### config.mk
export PLATFORM = ihp-sg13g2
export DESIGN_NAME = pc_sequencer
export DESIGN_NICKNAME = d
export VERILOG_FILES = /design/src/rtl/pc_sequencer.sv
export SDC_FILE = /design/constraint.sdc
export NUM_CORES = 1
export LEC_CHECK = 0
export BUFFER_PORTS_ARGS = -buffer_cell sg13g2_buf_2
export CAP_MARGIN = 20
export CELL_PAD_IN_SITES_DETAIL_PLACEMENT = 0
export CELL_PAD_IN_SITES_GLOBAL_PLACEMENT = 1
export CORE_ASPECT_RATIO = 1.25
export CORE_MARGIN = 20
export CORE_UTILIZATION = 45
export DETAILED_ROUTE_END_ITERATION = 10
export GPL_TIMING_DRIVEN = 0
export PLACE_DENSITY = 0.95
export SLEW_MARGIN = 20
export SYNTH_ARGS = -nofsm -noshare
export SYNTH_HDL_FRONTEND = slang
export SYNTH_SLANG_ARGS = --single-unit
### constraint.sdc
create_clock -name clk -period 7.6 [get_ports clk]
set_clock_uncertainty 0.2 [all_clocks]
set_input_delay 1.52 -clock clk [delete_from_list [all_inputs] [get_ports clk]]
set_output_delay 1.52 -clock clk [all_outputs]
set_load 0.05 [all_outputs]
### src/rtl/pc_sequencer.sv
// pc_sequencer: owns the program counter, drives the instruction-fetch request
// and resolves B / B.cond-CBZ-CBNZ / BR redirects with a one-bubble penalty.
module pc_sequencer #(
  parameter logic [63:0] RESET_PC = 64'h0
) (
  input  logic        clk,
  input  logic        reset_n,
  input  logic        imem_ready,
  input  logic        stall,
  input  logic        br_valid,
  input  logic [1:0]  br_type,
  input  logic        br_taken,
  input  logic [63:0] br_pc,
  input  logic [25:0] imm26,
  input  logic [18:0] imm19,
  input  logic [63:0] br_reg,
  output logic [63:0] fetch_addr,
  output logic        fetch_valid,
  output logic        flush,
  output logic        misalign,
  output logic        illegal
);

  typedef enum logic [1:0] {
    BOOT   = 2'b00,
    RUN    = 2'b01,
    BUBBLE = 2'b10
  } state_e;

  localparam logic [1:0] BR_B    = 2'b00;
  localparam logic [1:0] BR_COND = 2'b01;
  localparam logic [1:0] BR_REG  = 2'b10;
  localparam logic [1:0] BR_RSVD = 2'b11;

  state_e      state_r;
  state_e      state_s;
  logic [63:0] pc_r;
  logic [63:0] pc_s;
  logic        fetch_valid_r;
  logic        fetch_valid_s;
  logic        flush_r;
  logic        flush_s;
  logic        misalign_r;
  logic        misalign_s;
  logic        illegal_r;
  logic        illegal_s;
  logic        type_redirect_s;
  logic        redirect_s;
  logic [63:0] target_s;

  // Word offsets are sign-extended to 64 bits and scaled by 4.
  function automatic logic [63:0] scale_imm26(input logic [25:0] imm);
    return {{36{imm[25]}}, imm, 2'b00};
  endfunction

  function automatic logic [63:0] scale_imm19(input logic [18:0] imm);
    return {{43{imm[18]}}, imm, 2'b00};
  endfunction

  // Branch target computation and per-type taken decision
  always_comb begin
    target_s        = pc_r;
    type_redirect_s = 1'b0;
    case (br_type)
      BR_B: begin
        target_s        = br_pc + scale_imm26(imm26);
        type_redirect_s = 1'b1;
      end
      BR_COND: begin
        target_s        = br_pc + scale_imm19(imm19);
        type_redirect_s = br_taken;
      end
      BR_REG: begin
        target_s        = {br_reg[63:2], 2'b00};
        type_redirect_s = 1'b1;
      end
      default: begin
        target_s        = pc_r;
        type_redirect_s = 1'b0;
      end
    endcase
  end

  // Branches are only honoured while fetching; BUBBLE drops them.
  assign redirect_s = br_valid && (state_r == RUN) && type_redirect_s;

  // Next-state, next-PC and next pulse values; redirect beats stall beats increment
  always_comb begin
    state_s       = state_r;
    pc_s          = pc_r;
    flush_s       = 1'b0;
    misalign_s    = 1'b0;
    illegal_s     = 1'b0;
    fetch_valid_s = 1'b0;
    case (state_r)
      BOOT: begin
        state_s = RUN;
      end
      RUN: begin
        if (redirect_s) begin
          state_s    = BUBBLE;
          pc_s       = target_s;
          flush_s    = 1'b1;
          misalign_s = (br_type == BR_REG) && (br_reg[1:0] != 2'b00);
        end else if (stall) begin
          pc_s = pc_r;
        end else if (imem_ready) begin
          pc_s = pc_r + 64'd4;
        end else begin
          pc_s = pc_r;
        end
        illegal_s = br_valid && (br_type == BR_RSVD);
      end
      BUBBLE: begin
        state_s = RUN;
      end
      default: begin
        state_s = BOOT;
      end
    endcase
    fetch_valid_s = (state_s == RUN);
  end

  // State, PC and output registers
  always_ff @(posedge clk or negedge reset_n) begin
    if (!reset_n) begin
      state_r       <= BOOT;
      pc_r          <= RESET_PC;
      fetch_valid_r <= 1'b0;
      flush_r       <= 1'b0;
      misalign_r    <= 1'b0;
      illegal_r     <= 1'b0;
    end else begin
      state_r       <= state_s;
      pc_r          <= pc_s;
      fetch_valid_r <= fetch_valid_s;
      flush_r       <= flush_s;
      misalign_r    <= misalign_s;
      illegal_r     <= illegal_s;
    end
  end

  assign fetch_addr  = pc_r;
  assign fetch_valid = fetch_valid_r;
  assign flush       = flush_r;
  assign misalign    = misalign_r;
  assign illegal     = illegal_r;

endmodule

Word-level counts from Yosys, hierarchy flattened:

Index checks and enable logic that the tools add are counted.

* muxes and demuxes: 12
* equal/unequal tests: 8
* reduce and logical (&&, ||, !) cells: 11
* add/subtract/negate cells: 3

Operator list (count)
* 2-to-1 mux 64 bit: 3
* one-hot mux 64 bit (3 select lines): 1
* adder 64 bit: 2
* adder 64 x 3 -> 64 bit, second input constant: 1
* equality test 2 x 1 -> 1 bit, second input constant: 3
* equality test 2 bit, second input constant: 3
* 2-to-1 mux 1 bit: 5
* logical AND 1 bit: 4
* zero test 2 bit: 2
* inequality test 4 x 1 -> 1 bit, second input constant: 1
* one-hot mux 2 bit (2 select lines): 1
* AND reduction 4 bit: 1
* nonzero test 2 bit: 2
* OR reduction 2 bit: 2
* 2-to-1 mux 2 bit: 1
* inequality test 2 x 1 -> 1 bit, second input constant: 1
* one-hot mux 1 bit (2 select lines): 1

* register bits: 70
* input bits: 181
* word-level logic and storage cells: 40
* output and inout port bits: 68

Longest topological paths before layout:

Gate-level depths: netlist of the first run.

* word-level depth: 7
* gate-level depth with buffers: 18
* mapped depth without buffers: 11

Worst setup path before layout of the first run:

Ideal clock, no wire load.

* path kind: input to register
* start: in br_type[1]
* end: reg pc_r[48], in the netlist fetch_addr[48]
* data required time: 7.261 ns
* stages on the path: 15
* setup slack: 3.850 ns
* path buffers: 4
* arrival time: 3.411 ns
* setup time: 0.139 ns
* cell sequence: buf_8 > nand2b_2 > buf_8 > buf_16 > mux2_2 > xnor2_1 > nor4_2 > nand3b_1 > o21ai_1 > buf_4 > a21oi_2 > a221oi_1 > mux2_1 > xnor2_1 > a221oi_1

* longest elaborated chain between the ends: 6
* elaborated cells on any way between the ends: 12
* those cells by class: eq/ne (4); mux (3); reduce/logical (5)

Ends and longest elaborated chain
* start: declaration: line 11 `input logic [1:0] br_type,`
* equality test 2 bit or zero test 2 bit (tied branches): line 64 `case (br_type)`
* OR reduction 2 bit (no line)
* one-hot mux 1 bit (2 select lines): line 64
* logical AND 1 bit: line 85 `assign redirect_s = br_valid && (state_r == RUN) && type_redirect_s;`
* inequality test 4 x 1 -> 1 bit (no line) (tied with other cells)
* AND reduction 4 bit (no line)
* end signal: assignment: line 135 `pc_r <= pc_s;`
* end: declaration: line 37 `logic [63:0] pc_r;`

Parallel ways exist; a longest one is shown, timed or not.
A chain may end at the register's enable or synchronous reset.

Final worst setup path of the first run:

* start: in br_type[1]
* end: reg pc_r[30], in the netlist fetch_addr[30]

Same word-level chain as after synthesis.

==> results of run 1 <==
-- flip-flops by register name, summed over array words and instances (netlist names) --
register and cells:
misalign 1, illegal 1, flush 1, state_r 1
fetch_addr 64
-- worst paths after layout --
kind / startpoint / endpoint / slack (ns) / depth (start not counted)
worst max-delay path: br_type[1] / fetch_addr[30]$_DFFE_PN0P_ / 2.80 / 21
worst min-delay path: state_r[0]$_DFF_PN0_ / state_r[0]$_DFF_PN0_ / 0.08 / 1
worst max register to register: state_r[0]$_DFF_PN0_ / fetch_addr[58]$_DFFE_PN0P_ / 4.99 / 12
worst min register to register: state_r[0]$_DFF_PN0_ / state_r[0]$_DFF_PN0_ / 0.08 / 1
max in group asynchronous: reset_n / fetch_addr[15]$_DFFE_PN0P_ / 5.14 / 4
min in group asynchronous: reset_n / fetch_addr[42]$_DFFE_PN0P_ / 1.43 / 2
-- cell families after synthesis --
kind of cell / after synthesis / synth area share, %
AND/OR/NAND/NOR: 586 / 34.1
buffers and inverters: 169 / 8.00
AO/OA/AOI/OAI: 282 / 18.5
multiplexers: 61 / 6.98
flip-flops: 68 / 21.0
XOR/XNOR: 126 / 11.5
-- worst max-delay path, delay by kind of cell --
kind | cells | cell delay (ns)
AO/OA/AOI/OAI | 2 | 0.27
multiplexers | 1 | 0.22
buffers and inverters | 14 | 2.31
AND/OR/NAND/NOR | 4 | 0.43
-- per-stage QoR --
step	worst slack (ns)	total power, mW	std cells	area (µm²)
floorplan	3.85	1.28	1292	15900
global placement	3.31	1.54	1501	17800
detailed placement	2.55	1.57	1569	18300
CTS	2.84	2.03	1598	19100
global route	2.58	2.11	1598	19100
finish	2.80	2.03	1598	19100
-- where the power goes --
group / internal, mW / switching [mW]
Sequential: 0.655 / 0.0974
Combinational: 0.290 / 0.537
Clock: 0.319 / 0.131
-- metal layers --
| layer | part of all wire, % | track usage [%] | vias to the layer above |
|---|---|---|---|
| Metal5 | 0.051 | 0 | - |
| Metal4 | 9.8 | 0.902 | 10 |
| Metal3 | 42 | 19.1 | 621 |
| Metal2 | 48 | 34.6 | 5140 |
| Metal1 | - | - | 5217 |
-- area by class of cell --
type / instances / area (µm²)
multi-input cells: 1055 / 11300
clock inverters: 12 / 65.3
fillers: 2033 / 15100
repair buffers: 277 / 2390
clock buffers: 17 / 749
inverters: 59 / 321
flip-flops and latches: 68 / 3330
plain buffers: 110 / 951
-- Yosys cell counts --
| cell type | n |
|---|---|
| nand2b_1 | 16 |
| buf_8 | 4 |
| or4_1 | 6 |
| nor2b_1 | 22 |
| a22oi_1 | 36 |
| inv_1 | 59 |
| nor3_1 | 51 |
| buf_1 | 93 |
| buf_16 | 1 |
| a21o_1 | 34 |
| nor2_1 | 108 |
| nand3_1 | 74 |
| and4_1 | 20 |
| and3_1 | 18 |
| and2_1 | 45 |
| a21oi_1 | 88 |
| o21ai_1 | 89 |
| nor4_1 | 30 |
| xnor2_1 | 83 |
| a221oi_1 | 34 |
| a21oi_2 | 1 |
| mux2_2 | 1 |
| nor4_2 | 5 |
| nand3b_1 | 12 |
| nor2_2 | 2 |
| nand2b_2 | 1 |
| dfrbpq_1 | 68 |
| mux2_1 | 60 |
| or3_1 | 13 |
| nor3_2 | 2 |
| buf_4 | 5 |
| or4_2 | 1 |
| nand2_1 | 110 |
| xor2_1 | 43 |
| buf_2 | 7 |
| nand4_1 | 27 |
| or2_1 | 23 |
==> results.ini, run 1 <==
[status]
status = finished, violations left
violations = max-fanout violations

[yosys]
synth.distinct_cells = 37
syn_area_um2 = 15900
avgSynthCellArea_um2 = 12.3
synth_top_area_share_pct = 21.0
ys_seq_elements = 68
yosysSeqAreaShare_pct = 21.0
synth_cells = 1292
synth_area_leaders = dfrbpq_1 21%, xnor2_1 7.6%, mux2_1 6.8%
synth_fp_nets = 1473
synth_warnings = 1
synth_top_area_cell = dfrbpq_1

[route]
dr.first_iter.drc_count = 1019
wl_metal2_um = 25800
wl_per_cell_um = 33.3
final_antenna_net_count = 0
drc = 0
drt_first_pass_iters = 5
wl_metal4_um = 5230
routed_wl_um = 53300
dr_total_vias = 11000
wl_metal3_um = 22200
via_per_inst = 6.88

[die]
die_y_um = 250
initial_utilization_pct = 46.5
core_um2 = 34200
die_w_um = 208
taps = 0
fp-row-count = 54
io_pins = 249
die_area_um2 = 52000

[grt]
grt_pass1_vias = 10200
grt_overflow = 0
track_usage_pct = 13.2
grt_pass1_wl_um = 76200
antenna_found_initial = 0
grt_max_degree = 17

[power_and_ir_drop]
peakVddDrop_mv = 2.87
power_density_nw_per_um2 = 106
p_leak_nw = 1030

[cells_and_area]
antenna-diode-count = 0
final_common_cell = buf_2
fin_nets = 1769
syn_to_final_growth_pct = 20.2
finish.utilization_pct = 55.9
drive_above_1_share_pct = 16.0
final_cell_mix = 216 x buf_2, 161 x buf_1, 110 x nand2_1

[cts]
clkSlewWorstSetupHoldPaths_ns = 0.03
tritoncts = done
post_cts_resized = 0
clockBufferDepth = 2
cts_setup_buffers = 0
clock-sinks = 68
cts_hold_buf = 0
htreeDepth = 4
clk_latency_ns = 0.29
cts_buffers = 17
clock-root-buffer = buf_8

[timing]
maxSlewHeadroom_pct = 82.4
hold_violations = 0
fin_hold_ws_ns = 0.0834
setup_violations = 0
min_period_ns = 4.80
rsz0062_at_grt = false
drv_fanout = 1
fmax_ghz = 0.208
tns_ns = 0
fin_crit_sh_pct = 63.2
worst_pin_slew_ns = 0.441
finalMaxSlewViolations = 0

[setup_path]
worstPathArrival_ns = 4.75
start_kind = input pin
cp_data_required_time_ns = 7.55
path_class = input pin to flip-flop
cpMostUsedCell = buf_1
critical_path.cell_chain = buf_8, nand2b_2, buf_8, buf_16, buf_1, buf_4, buf_1, mux2_1, buf_2, buf_1, buf_1, buf_1, buf_1, buf_1, buf_1, buf_1, nor3_1, nand3_1, a21o_1, nand3_1, a22oi_1
critical_path.max_stage_delay_ns = 0.24
crit_fanout = 8
cpMaxStageDelayCell = buf_1
worstSetupEndpointType = flip-flop

[min_path]
min_path_type = flip-flop to flip-flop

[place]
numPortBuffers = 209
place.gp.congestion = 0.529
post-dp-hpwl_um = 45500

[run]
cap_violations = 0

(Power assumes the default switching activity.)
==> inputs of run 2 (changes only) <==
--- a/config.mk
+++ b/config.mk
@@ -11,10 +11,10 @@
 export CELL_PAD_IN_SITES_GLOBAL_PLACEMENT = 1
 export CORE_ASPECT_RATIO = 1.25
 export CORE_MARGIN = 20
-export CORE_UTILIZATION = 45
+export CORE_UTILIZATION = 38
 export DETAILED_ROUTE_END_ITERATION = 10
 export GPL_TIMING_DRIVEN = 0
-export PLACE_DENSITY = 0.95
+export PLACE_DENSITY = 0.9
 export SLEW_MARGIN = 20
 export SYNTH_ARGS = -nofsm -noshare
 export SYNTH_HDL_FRONTEND = slang
==> constraint.sdc (replaced) <==
create_clock -name clk -period 4.18 [get_ports clk]
set_clock_uncertainty 0.2 [all_clocks]
set_input_delay 0.836 -clock clk [delete_from_list [all_inputs] [get_ports clk]]
set_output_delay 0.836 -clock clk [all_outputs]
set_load 0.05 [all_outputs]
==> results.ini, run 2 (synthesis results as in run 1) <==
[cts]
cts_hold_buf = 0  ; unchanged
htreeDepth = 4  ; unchanged
clockBufferDepth = 3  ; +1
tritoncts = done
clk_latency_ns = 0.28  ; about the same
clock-root-buffer = buf_8
cts_setup_buffers = 0  ; unchanged
clock-sinks = 68  ; unchanged
cts_buffers = 25  ; +8
clkSlewWorstSetupHoldPaths_ns = 0.02  ; about the same

[grt]
track_usage_pct = 11.7  ; -1.5 points
grt_pass1_vias = 10300  ; +0.95%
grt_pass1_wl_um = 78200  ; +2.7%
antenna_found_initial = 0  ; unchanged
grt_max_degree = 9  ; -8
grt_overflow = 0  ; unchanged

[die]
io_pins = 249  ; unchanged
taps = 0  ; unchanged
die_area_um2 = 59900  ; +15%
die_w_um = 223  ; +7.1%
fp-row-count = 59  ; +9.3%
initial_utilization_pct = 39.1  ; -7.4 points
die_y_um = 269  ; +7.4%
core_um2 = 40700  ; +19%

[route]
drt_first_pass_iters = 5  ; unchanged
routed_wl_um = 54800  ; +2.9%
wl_metal4_um = 6020  ; +15%
wl_metal2_um = 27100  ; +5.1%
via_per_inst = 6.89  ; +0.17%
dr_total_vias = 11000  ; +0.17%
wl_metal3_um = 21700  ; -2.4%
drc = 0  ; unchanged
dr.first_iter.drc_count = 911  ; -11%
final_antenna_net_count = 0  ; unchanged
wl_per_cell_um = 34.3  ; +2.9%

[timing]
rsz0062_at_grt = false
min_period_ns = 3.96
drv_fanout = 0  ; -1
hold_violations = 0  ; unchanged
worst_pin_slew_ns = 0.473  ; +0.0320 ns
maxSlewHeadroom_pct = 81.1  ; -1.3 points
finalMaxSlewViolations = 0  ; unchanged
setup_violations = 0  ; unchanged
fin_hold_ws_ns = 0.0772  ; -0.00624 ns
fmax_ghz = 0.252
fin_crit_sh_pct = 94.8

[cells_and_area]
drive_above_1_share_pct = 16.7  ; +0.69 points
regArea_um2 = 3330  ; unchanged
multi_input_area_um2 = 11300  ; unchanged
largest_reg_flops = 64  ; unchanged
fin_nets = 1777  ; +0.45%
syn_to_final_growth_pct = 20.0
n_fill_cell = 2613  ; +29%
finish.utilization_pct = 46.9  ; -9.0 points
final_area_um2 = 19100  ; -0.12%
final_common_cell = buf_2
final_cell_mix = 219 x buf_2, 158 x buf_1, 110 x nand2_1
antenna-diode-count = 0  ; unchanged

[place]
place.gp.congestion = 0.564  ; +6.7%
numPortBuffers = 209  ; unchanged
post-dp-hpwl_um = 47400  ; +4.1%
placed_cell_area_um2 = 18300  ; unchanged

[run]
cap_violations = 0  ; unchanged

[setup_path]
start_kind = input pin
worstPathArrival_ns = 3.91  ; -0.84 ns
worstSetupEndpointType = flip-flop
cp_data_required_time_ns = 4.12  ; -3.43 ns
crit_fanout = 8  ; unchanged
path_class = input pin to flip-flop

[status]
status = complete, no violations

[min_path]
min_path_type = flip-flop to flip-flop

[power_and_ir_drop]
peakVddDrop_mv = 4.62  ; +61%
power_density_nw_per_um2 = 194  ; +82%
totalPowerFinal_mw = 3.70  ; +82%
p_leak_nw = 1430  ; +38%

## run 2: power by group
part	switching, mW	internal [mW]
Clock	0.247	0.576
Sequential	0.177	1.19
Combinational	0.976	0.528
Total	1.40	2.30
## run 2: metal layers
| metal | up-vias | track usage [%] | share of wire, % |
|---|---|---|---|
| Metal1 | 5220 | - | - |
| Metal2 | 5115 | 30.7 | 49 |
| Metal3 | 663 | 16.2 | 40 |
| Metal4 | 9 | 1.57 | 11 |
| Metal5 | - | 0 | 0.035 |
## run 2: per-stage QoR
stage                     worst slack [ns]  std cells  setup TNS (ns)
after floorplan                       1.11       1292               0
after global placement               0.545       1501               0
after detailed placement            -0.199       1569           -1.76
after CTS                           0.0909       1598               0
after global routing                0.0672       1598               0
final                                0.215       1598               0
## run 2: worst paths after layout
path	startpoint	endpoint	slack, ns	cells past startpoint
worst min-delay path	state_r[0]$_DFF_PN0_	state_r[0]$_DFF_PN0_	0.08	1
worst min register to register	state_r[0]$_DFF_PN0_	state_r[0]$_DFF_PN0_	0.08	1
max in group asynchronous	reset_n	fetch_addr[52]$_DFFE_PN0P_	2.34	5
worst max-delay path	br_type[1]	fetch_addr[33]$_DFFE_PN0P_	0.22	21
min in group asynchronous	reset_n	fetch_addr[25]$_DFFE_PN0P_	0.72	2
worst max register to register	state_r[0]$_DFF_PN0_	fetch_addr[52]$_DFFE_PN0P_	1.50	12
## run 2: final cells by class
type / instances / area share [%]
multi-input cells: 1055 / 59.2
repair buffers: 277 / 12.6
clock buffers: 25 / 4.00
flip-flops and latches: 68 / 17.5
clock inverters: 4 / 0.114
plain buffers: 110 / 4.98
inverters: 59 / 1.68
## run 2: repair_timing
action	CTS	global route
hold endpoints to repair	0	0
setup endpoints to repair	0	10
resized for setup	0	3
## run 2: critical path: stages
cell,delay [ns]
buf_8,0.06
nand2b_2,0.09
buf_8,0.09
buf_16,0.07
buf_1,0.21
buf_4,0.18
buf_2,0.16
mux2_1,0.21
buf_2,0.13
buf_1,0.20
buf_1,0.15
buf_1,0.21
buf_1,0.19
buf_1,0.21
buf_1,0.17
buf_2,0.17
nor2_1,0.06
o21ai_1,0.06
a21o_1,0.14
nand3_1,0.18
a22oi_1,0.12
==> inputs of run 3 (changes only) <==
--- a/config.mk
+++ b/config.mk
@@ -7,7 +7,7 @@
 export LEC_CHECK = 0
 export BUFFER_PORTS_ARGS = -buffer_cell sg13g2_buf_2
 export CAP_MARGIN = 20
-export CELL_PAD_IN_SITES_DETAIL_PLACEMENT = 0
+export CELL_PAD_IN_SITES_DETAIL_PLACEMENT = 1
 export CELL_PAD_IN_SITES_GLOBAL_PLACEMENT = 1
 export CORE_ASPECT_RATIO = 1.25
 export CORE_MARGIN = 20
==> results.ini, run 3 (synthesis results as in run 1) <==
[timing]
fmax_ghz = 0.254  ; +0.52%
min_period_ns = 3.94  ; -0.0206 ns
drv_fanout = 0  ; unchanged
maxSlewHeadroom_pct = 80.9  ; -0.22 points
worst_pin_slew_ns = 0.479  ; +0.00540 ns
setup_violations = 0  ; unchanged
finalMaxSlewViolations = 0  ; unchanged
setup_slack_ns = 0.236  ; +0.0206 ns
rsz0062_at_grt = false
fin_crit_sh_pct = 94.4  ; -0.49 points
fin_hold_ws_ns = 0.0869  ; +0.00975 ns
hold_violations = 0  ; unchanged

[power_and_ir_drop]
swShare_pct = 38.5  ; +0.64 points
peakVddDrop_mv = 5.23  ; +13%
power_frac_clock_pct = 22.1  ; -0.2 points
p_int_mw = 2.30  ; about the same
power_switching_mw = 1.44  ; +2.7%
pwr-share-comb_pct = 41.1  ; +0.4 points
power_density_nw_per_um2 = 196  ; +1.0%
sequentialPowerShare_pct = 36.8  ; -0.2 points
totalPowerFinal_mw = 3.74  ; +1.0%
p_leak_nw = 1260  ; -12%

[grt]
track_usage_pct = 12.7  ; +0.95 points
grt_max_degree = 9  ; unchanged
grt_overflow = 0  ; unchanged
antenna_found_initial = 0  ; unchanged
grt_pass1_wl_um = 84700  ; +8.3%
grt_pass1_vias = 10800  ; +4.8%

[setup_path]
cp_data_required_time_ns = 4.12  ; about the same
crit_fanout = 8  ; unchanged
worstPathArrival_ns = 3.89  ; -0.02 ns
path_class = input pin to flip-flop
worstSetupEndpointType = flip-flop
start_kind = input pin

[die]
die_area_um2 = 59900  ; unchanged
die_y_um = 269  ; unchanged
io_pins = 249  ; unchanged
initial_utilization_pct = 39.1  ; unchanged
taps = 0  ; unchanged
die_w_um = 223  ; unchanged
fp-row-count = 59  ; unchanged
core_um2 = 40700  ; unchanged

[route]
wl_metal3_um = 22600  ; +4.1%
final_antenna_net_count = 0  ; unchanged
dr_total_vias = 11200  ; +1.3%
wl_per_cell_um = 37.0  ; +7.8%
via_per_inst = 6.98  ; +1.3%
wl_metal4_um = 6500  ; +7.9%
dr.first_iter.drc_count = 902  ; -0.99%
routed_wl_um = 59100  ; +7.8%
wl_metal2_um = 30000  ; +11%
drt_first_pass_iters = 4  ; -1
drc = 0  ; unchanged

[cells_and_area]
multi_input_area_um2 = 11300  ; unchanged
fin_nets = 1777  ; unchanged
n_fill_cell = 3169  ; +21%
regArea_um2 = 3330  ; unchanged
final_cell_mix = 219 x buf_2, 158 x buf_1, 110 x nand2_1
final_common_cell = buf_2
syn_to_final_growth_pct = 20.0  ; unchanged
instances_no_fill = 1598  ; unchanged
drive_above_1_share_pct = 16.7  ; unchanged
antenna-diode-count = 0  ; unchanged
largest_reg_flops = 64  ; unchanged

[min_path]
min_path_type = flip-flop to flip-flop

[place]
place.gp.congestion = 0.564  ; unchanged
post-dp-hpwl_um = 50800  ; +7.2%
dp_cells = 1569  ; unchanged
numPortBuffers = 209  ; unchanged
dp_slack_ns = -0.268  ; -0.0688 ns

[cts]
cts_buffers = 25  ; unchanged
htreeDepth = 4  ; unchanged
clk_latency_ns = 0.28  ; about the same
clockBufferDepth = 3  ; unchanged
cts_setup_buffers = 0  ; unchanged
tritoncts = done
clock-root-buffer = buf_8
clkSlewWorstSetupHoldPaths_ns = 0.03  ; about the same
clock-sinks = 68  ; unchanged

[status]
status = complete, no violations

[run]
cap_violations = 0  ; unchanged

==> run 3: cell counts in the layout (fill, tap and decap cells not counted) <==
Identical to the previous run, type by type.
==> run 3: per-stage QoR <==
| step | cell area [µm²] | utilization (%) | TNS [ns] |
|---|---|---|---|
| floorplan | 15900 | - | 0 |
| global route | 19100 | 46.9 | 0 |
| finish | 19100 | 46.9 | 0 |
| global placement | 17800 | 43.7 | 0 |
| CTS | 19100 | 46.9 | 0 |
| detailed placement | 18300 | 44.9 | -2.76 |
==> run 3: cell type report <==
type                       count  area share [%]
inverter                      59            1.68
sequential                    68            17.5
timing repair buffer         277            12.6
multi-input combinational   1055            59.2
buffer                       110            4.98
clock buffer                  25            4.00
clock inverter                 4           0.114
==> run 3: worst paths after layout <==
| check | from | end | slack, ns | cells past startpoint |
|---|---|---|---|---|
| max | br_type[1] | fetch_addr[30]$_DFFE_PN0P_ | 0.24 | 21 |
| min | state_r[0]$_DFF_PN0_ | state_r[0]$_DFF_PN0_ | 0.09 | 1 |
| max reg2reg | state_r[0]$_DFF_PN0_ | fetch_addr[58]$_DFFE_PN0P_ | 1.48 | 12 |
| min reg2reg | state_r[0]$_DFF_PN0_ | state_r[0]$_DFF_PN0_ | 0.09 | 1 |
| max in group asynchronous | reset_n | fetch_addr[60]$_DFFE_PN0P_ | 2.28 | 5 |
| min in group asynchronous | reset_n | fetch_addr[25]$_DFFE_PN0P_ | 0.74 | 2 |
==> run 3: what timing repair did <==
item	4_1_cts	5_1_grt
endpoints found under the setup margin	0	16
resized for setup	0	3
hold buffers	0	0
hold endpoints to repair	0	0
==> run 3: power groups by stage <==
stage	Clock (mW)	Combinational (mW)	Sequential (mW)
after floorplan	0	0.616	1.72
after global placement	0	1.45	1.36
final	0.827	1.54	1.37
after global routing	0.854	1.64	1.40
after detailed placement	0	1.52	1.37
after CTS	0.823	1.53	1.37
==> run 3: metal layers <==
metal | up-vias | share of wire (%) | global-route usage, %
Metal5 | - | 0.030 | 0
Metal4 | 6 | 11 | 2.32
Metal3 | 564 | 38 | 16.7
Metal2 | 5365 | 51 | 33.5
Metal1 | 5220 | - | -
==> run 3: critical path: stages <==
cell and delay [ns]:
buf_8 0.06, nand2b_2 0.09, buf_8 0.09, buf_16 0.07, buf_2 0.15, buf_4 0.15
buf_1 0.22, mux2_1 0.24, buf_2 0.13, buf_1 0.20, buf_1 0.16, buf_2 0.17
buf_1 0.17, buf_2 0.18, buf_1 0.15, buf_1 0.23, nor3_1 0.08, nand3_1 0.07
a21o_1 0.12, nand3_1 0.18, a22oi_1 0.14
